[config.mk]
export PLATFORM = asap7
export DESIGN_NAME = mips_cpu_reg_file_mp_flat
export DESIGN_NICKNAME = d
export VERILOG_FILES = /design/src/rtl/mips_cpu_reg_file_mp_if.sv /design/src/rtl/mips_cpu_reg_file_mp.sv /design/src/flat_wrapper.sv
export SDC_FILE = /design/constraint.sdc
export NUM_CORES = 2
export LEC_CHECK = 0
export BUFFER_PORTS_ARGS = -buffer_cell BUFx2_ASAP7_75t_R
export CAP_MARGIN = 40
export CORE_ASPECT_RATIO = 2
export CORE_UTILIZATION = 60
export CORNER = BC
export DETAILED_ROUTE_END_ITERATION = 10
export GPL_ROUTABILITY_DRIVEN = 1
export PLACE_DENSITY_LB_ADDON = 0.25
export RECOVER_POWER = 50
export SLEW_MARGIN = 15
export SYNTH_ARGS = -nofsm -noshare
export SYNTH_HDL_FRONTEND = slang
export SYNTH_SLANG_ARGS = --single-unit
[constraint.sdc]
# times in ps, capacitances in fF
create_clock -name clk -period 415 [get_ports clk]
set_input_delay 83 -clock clk [delete_from_list [all_inputs] [get_ports clk]]
set_output_delay 83 -clock clk [all_outputs]
set_load 10 [all_outputs]
[src/rtl/mips_cpu_reg_file_mp_if.sv]
// Register-file bus: read ports, writeback, scoreboard lock and debug taps.
// master = decode/writeback side (drives addresses/data), slave = register file.
interface mips_cpu_reg_file_mp_if #(
   parameter int DATA_W = 32,
   parameter int ADDR_W = 5,
   parameter int NUM_RD = 2
);
   logic [NUM_RD*ADDR_W-1:0] rd_addr;
   logic [NUM_RD*DATA_W-1:0] rd_data;
   logic [NUM_RD-1:0]        rd_busy;
   logic                     wr_en;
   logic [ADDR_W-1:0]        wr_addr;
   logic [DATA_W-1:0]        wr_data;
   logic                     lock_en;
   logic [ADDR_W-1:0]        lock_addr;
   logic [ADDR_W:0]          pending_cnt;
   logic [DATA_W-1:0]        register_v0;

   modport master (
      output rd_addr, wr_en, wr_addr, wr_data,
      output lock_en, lock_addr,
      input  rd_data, rd_busy, pending_cnt, register_v0
   );

   modport slave (
      input  rd_addr, wr_en, wr_addr, wr_data,
      input  lock_en, lock_addr,
      output rd_data, rd_busy, pending_cnt, register_v0
   );
endinterface

[src/rtl/mips_cpu_reg_file_mp.sv]
// Multi-read-port GPR file with write-through bypass and pending scoreboard.
// Ports: clk, reset (async, active-low), bus (slave: reads, write, lock, debug).
module mips_cpu_reg_file_mp #(
   parameter int DATA_W = 32,
   parameter int ADDR_W = 5,
   parameter int NUM_RD = 2,
   parameter int BYPASS = 1
) (
   input logic                   clk,
   input logic                   reset,
   mips_cpu_reg_file_mp_if.slave bus
);
   localparam int NREGS  = 2**ADDR_W;
   localparam bit BYP_EN = (BYPASS != 0);

   logic [DATA_W-1:0] regs_q [NREGS];
   logic [DATA_W-1:0] regs_d [NREGS];
   logic [NREGS-1:0]  pending_q, pending_d;
   logic [ADDR_W:0]   cnt_q, cnt_d;
   logic              wr_hit, lock_hit;
   logic              cnt_inc, cnt_dec;

   // r0 is never written or locked, so regs_q[0]/pending_q[0]
   // stay at their reset value of 0 and reads need no special case.
   always_comb begin
      wr_hit   = bus.wr_en && (bus.wr_addr != '0);
      lock_hit = bus.lock_en && (bus.lock_addr != '0);
      cnt_inc  = lock_hit && !pending_q[bus.lock_addr];
      // a lock on the same register re-claims it, so no release
      cnt_dec  = wr_hit && pending_q[bus.wr_addr]
               && !(lock_hit && (bus.lock_addr == bus.wr_addr));
      regs_d    = regs_q;
      pending_d = pending_q;
      if (wr_hit) begin
         regs_d[bus.wr_addr]    = bus.wr_data;
         pending_d[bus.wr_addr] = 1'b0;
      end
      if (lock_hit) begin
         pending_d[bus.lock_addr] = 1'b1;
      end
      cnt_d = cnt_q + {{ADDR_W{1'b0}}, cnt_inc}
                    - {{ADDR_W{1'b0}}, cnt_dec};
   end

   always_ff @(posedge clk or negedge reset) begin
      if (!reset) begin
         for (int i = 0; i < NREGS; i++) begin
            regs_q[i] <= '0;
         end
         pending_q <= '0;
         cnt_q     <= '0;
      end else begin
         regs_q    <= regs_d;
         pending_q <= pending_d;
         cnt_q     <= cnt_d;
      end
   end

   logic [NUM_RD*DATA_W-1:0] rd_data_c;
   logic [NUM_RD-1:0]        rd_busy_c;
   logic [ADDR_W-1:0]        ra;
   logic                     fwd;

   // wr_hit already excludes r0, so forwarding never touches r0
   always_comb begin
      rd_data_c = '0;
      rd_busy_c = '0;
      ra        = '0;
      fwd       = 1'b0;
      for (int i = 0; i < NUM_RD; i++) begin
         ra  = bus.rd_addr[i*ADDR_W +: ADDR_W];
         fwd = BYP_EN && wr_hit && (bus.wr_addr == ra);
         rd_data_c[i*DATA_W +: DATA_W] = fwd ? bus.wr_data
                                             : regs_q[ra];
         rd_busy_c[i] = pending_q[ra] && !fwd;
      end
   end

   assign bus.rd_data     = rd_data_c;
   assign bus.rd_busy     = rd_busy_c;
   assign bus.pending_cnt = cnt_q;
   assign bus.register_v0 = regs_q[2];
endmodule

[src/flat_wrapper.sv]
// flat-port wrapper written by rule: the top's interface ports become plain ports
module mips_cpu_reg_file_mp_flat 
#(
   parameter int DATA_W = 32,
   parameter int ADDR_W = 5,
   parameter int NUM_RD = 2,
   parameter int BYPASS = 1
)
  (clk, reset, bus_rd_addr, bus_wr_en, bus_wr_addr, bus_wr_data, bus_lock_en, bus_lock_addr, bus_rd_data, bus_rd_busy, bus_pending_cnt, bus_register_v0);
  mips_cpu_reg_file_mp_if #(.DATA_W(DATA_W), .ADDR_W(ADDR_W), .NUM_RD(NUM_RD)) bus_i ();
  input logic clk;
  input logic reset;
  input wire logic [$bits(bus_i.rd_addr)-1:0] bus_rd_addr;
  input wire logic [$bits(bus_i.wr_en)-1:0] bus_wr_en;
  input wire logic [$bits(bus_i.wr_addr)-1:0] bus_wr_addr;
  input wire logic [$bits(bus_i.wr_data)-1:0] bus_wr_data;
  input wire logic [$bits(bus_i.lock_en)-1:0] bus_lock_en;
  input wire logic [$bits(bus_i.lock_addr)-1:0] bus_lock_addr;
  output wire logic [$bits(bus_i.rd_data)-1:0] bus_rd_data;
  output wire logic [$bits(bus_i.rd_busy)-1:0] bus_rd_busy;
  output wire logic [$bits(bus_i.pending_cnt)-1:0] bus_pending_cnt;
  output wire logic [$bits(bus_i.register_v0)-1:0] bus_register_v0;
  assign bus_i.rd_addr = bus_rd_addr;
  assign bus_i.wr_en = bus_wr_en;
  assign bus_i.wr_addr = bus_wr_addr;
  assign bus_i.wr_data = bus_wr_data;
  assign bus_i.lock_en = bus_lock_en;
  assign bus_i.lock_addr = bus_lock_addr;
  assign bus_rd_data = bus_i.rd_data;
  assign bus_rd_busy = bus_i.rd_busy;
  assign bus_pending_cnt = bus_i.pending_cnt;
  assign bus_register_v0 = bus_i.register_v0;
  mips_cpu_reg_file_mp #(.DATA_W(DATA_W), .ADDR_W(ADDR_W), .NUM_RD(NUM_RD), .BYPASS(BYPASS)) u_core (.clk(clk), .reset(reset), .bus(bus_i));
endmodule
==> results.cfg <==
[grt]
top_usage_layer = M3
grt_first_pass_wirelength_um = 41600
grtUsagem3_pct = 43.0
grt_max_degree = 88
overflow = 0
grt_util_m4_pct = 4.59
grt_usage_pct = 18.8
use_m2_pct = 38.1
grt_pass1_vias = 68400

[job]
cap_violations = 0

[logic_synthesis]
yosysWarningCount = 1
synth_xor_area_share_pct = 0.366
seq_area_frac_synth_pct = 40.0
netlist.area_leader.share_pct = 40.0
ys_top_cells_by_area = DFFASRHQNx1, AO21x1, NOR2x1
synth_top_cell_by_area = DFFASRHQNx1
syn_inst = 7673
synth_comb_area_leader = compound AO/OA/AOI/OAI gates
synth-simple-area-share_pct = 22.6
synth_compound_area_share_pct = 27.9
synth_cell_types = 34
synth-adder-area-share_pct = 0.0209
synth_area_sq_um = 975
synth-seq-cells = 1029
syn_avg_cell_area_sq_um = 0.127

[power_and_ir_drop]
pwr-share-comb_pct = 35.3
p_clk_share_pct = 22.9
vdd_drop_max_uv = 5450
total_leakage_power_nw = 550
power_frac_seq_pct = 41.9
swShare_pct = 34.4
power_mw = 13.5
powerDensity_nw_per_um2 = 12600
switchingPower_mw = 4.64
p_int_mw = 8.87

[timing]
tightest_slew_ps = 376
slew-limit-headroom_pct = -17.5
finalHoldViolations = 0
fin_crit_ps = 432
fmax_mhz = 2310
skew_ps = 4.25
fin_crit_sh_pct = 104
final.setup.worst_slack_ps = -17.2
grt_setup_unrepaired = yes
setup_viol = 32
maxSlewViolCount = 150

[detailed_routing]
finalWirelength_um = 29500
drt_iter0_drc = 2675
vias_per_cell = 8.59
wl_per_cell_um = 3.22
remaining_drc_errors = 0
drt_pass1_iterations = 5
antenna_left = 0
num_vias = 78700

[critical_path]
crit_fanout = 42
cp_cell_sequence = BUFx4f > BUFx12f > BUFx12f > OA211x2 > OR3x1 > OA211x2 > OR3x1 > AND3x1 > AO21x1 > BUFx6f
crit_required_ps = 332
slowest_delay_ps = 52
crit_path_top_delay_cell = OA211x2
crit_family = compound AO/OA/AOI/OAI gates
crit_type = in -> out
cp-end-kind = output port
arrival_ps = 349
start_kind = input port
cp_num_buf_inv = 4

[clocking]
clockBufferDepth = 3
path_clk_slew_ps = 15
cts_made_buffers = 47
root_buffer = BUFx16f
insertion_delay_ps = 77
clkSinkCount = 1029
cts_max_level = 2
cts_tree = done

[placement]
port_buffers = 159
place.gp.congestion = 0.674
dp.cells = 9030
dp_hpwl_um = 20300

[die]
initial_core_util_pct = 60.4
die_y_um = 59.0
io_pins = 160
rows = 210
die_w_um = 30.5
die_area_sq_um = 1800
core_region_area_sq_um = 1610

[cells_and_area]
layout.nets = 8660
antennaDiodeCount = 0
fillers = 8580
fin_cells = 9166
layout-drive-gt1-share_pct = 21.2
area_growth_pct = 10.1

[min_path]
min_path_type = in -> reg

[status]
violations = max-slew violations, negative setup slack
outcome = finished with violations
## stage by stage
stage / setup slack (ps) / area (sq um) / hold slack, ps / setup TNS, ps / utilization [%]
after detailed placement: -8.31 / 1040 / 38.6 / -14.5 / 64.2
after floorplan: 39.8 / 1020 / 37.6 / 0 / -
final: -17.2 / 1070 / 27.0 / -179 / 66.5
after global routing: -6.98 / 1070 / 20.9 / -68.8 / 66.5
after global placement: -8.48 / 1040 / 38.5 / -36.1 / 64.2
after CTS: -1.00 / 1060 / 7.05 / -1.77 / 65.8
## area by class of cell
cell class	count	area [sq um]	share of cell area, %
clock buffers	67	23.5	2.19
clock inverters	19	2.03	0.189
inverters	558	24.6	2.29
multi-input cells	5257	496	46.2
flip-flops and latches	1029	390	36.3
well taps	526	15.3	1.43
tie cells	1029	45.0	4.19
repair buffers	681	76.7	7.15
## worst reg2reg max path: cells and delay by family, from the launching register on
kind	cells	stage delay, ps
AOI/OAI and AO/OA	4	80
xor gates and xnor gates	2	38
adders and majority gates	1	17
buffers and inverters	1	16
DFF	1	63
and+or+nand+nor	5	109
## worst paths after layout
| check | endpoint | slack, ps | startpoint | depth (start not counted) |
|---|---|---|---|---|
| max | bus_rd_data[8] | -17 | bus_rd_addr[0] | 10 |
| min | u_core.pending_q[30]$_DFF_PN0_ | 27 | bus_lock_en | 3 |
| max reg2reg | u_core.bus.pending_cnt[4]$_DFF_PN0_ | 77 | u_core.pending_q[23]$_DFF_PN0_ | 13 |
| min reg2reg | u_core.bus.pending_cnt[5]$_DFF_PN0_ | 39 | u_core.bus.pending_cnt[5]$_DFF_PN0_ | 1 |
| max in group asynchronous | u_core.regs_q[119]$_DFFE_PN0P_ | 131 | reset | 3 |
| min in group asynchronous | u_core.regs_q[924]$_DFFE_PN0P_ | 53 | reset | 2 |
## synthesized netlist by cell type, drive strengths merged
library cell  count
XOR2              6
OA21             15
INV             558
AOI21             1
OR4               2
OA211           946
AND2             55
AND5              3
XNOR2            16
AND3             90
AO32              2
BUF             828
AND4             12
OR3             354
OAI22            32
NOR2           1289
AO221            68
FA                1
OR2               3
AOI211            2
NAND3             1
NAND2           703
TIEHI             1
DFFASRHQN      1029
AO21           1654
OR5               2
## layer usage
layer / wire length [um] / vias up
M7: 87 / -
M6: 60 / 40
M5: 1310 / 52
M4: 4940 / 869
M3: 15800 / 8043
M2: 7330 / 42900
M1: - / 26800
## power by group through the flow
stage                     Sequential, mW  Combinational (mW)  Clock, mW
final                               5.66                4.76       3.09
after global routing                5.70                4.92       3.16
after CTS                           5.65                4.64       3.07
after detailed placement            5.72                4.62          0
after global placement              5.71                4.56          0
after floorplan                     5.58                4.07          0
## flip-flops by register name, summed over array words and instances, names as in the netlist
| signal | cells |
|---|---|
| u_core.regs_q | 960 |
| u_core.bus.register_v0 | 32 |
| u_core.pending_q | 31 |
| u_core.bus.pending_cnt | 6 |
## cell families (layout without fill, tap and decap cells)
family          Yosys count  after routing
compound gates         2720           2720
simple gates           2514           2514
buf+inv                1386           1325
flops                  1029           1029
xor+xnor                 22             22
fa+ha+maj                 1              1
other cells               1           1029
## repair_timing
item | in CTS | in global routing
setup buffers | 0 | 36
endpoints found under the setup margin | 9 | 63
pin swaps | 0 | 40
gates cloned | 0 | 13
hold buffers | 1 | 0
gates resized for setup | 10 | 177
endpoints found under the hold margin | 7 | 0
## cell usage in the layout, fill, tap and decap left out, types with 47 or more instances in the layout
cell	netlist	final
AND2x2	55	55
BUFx2	691	135
DFFASRHQNx1	1029	1029
TIEHIx1	1	1029
AND3x1	89	80
INVx1	554	552
BUFx6f	21	151
AO221x1	68	68
BUFx3	99	318
AO21x1	1654	1651
NOR2x1	1288	1288
OR3x1	354	354
OA211x2	946	946
BUFx24	0	47
NAND2x1	703	703
(Power assumes the default switching activity.)
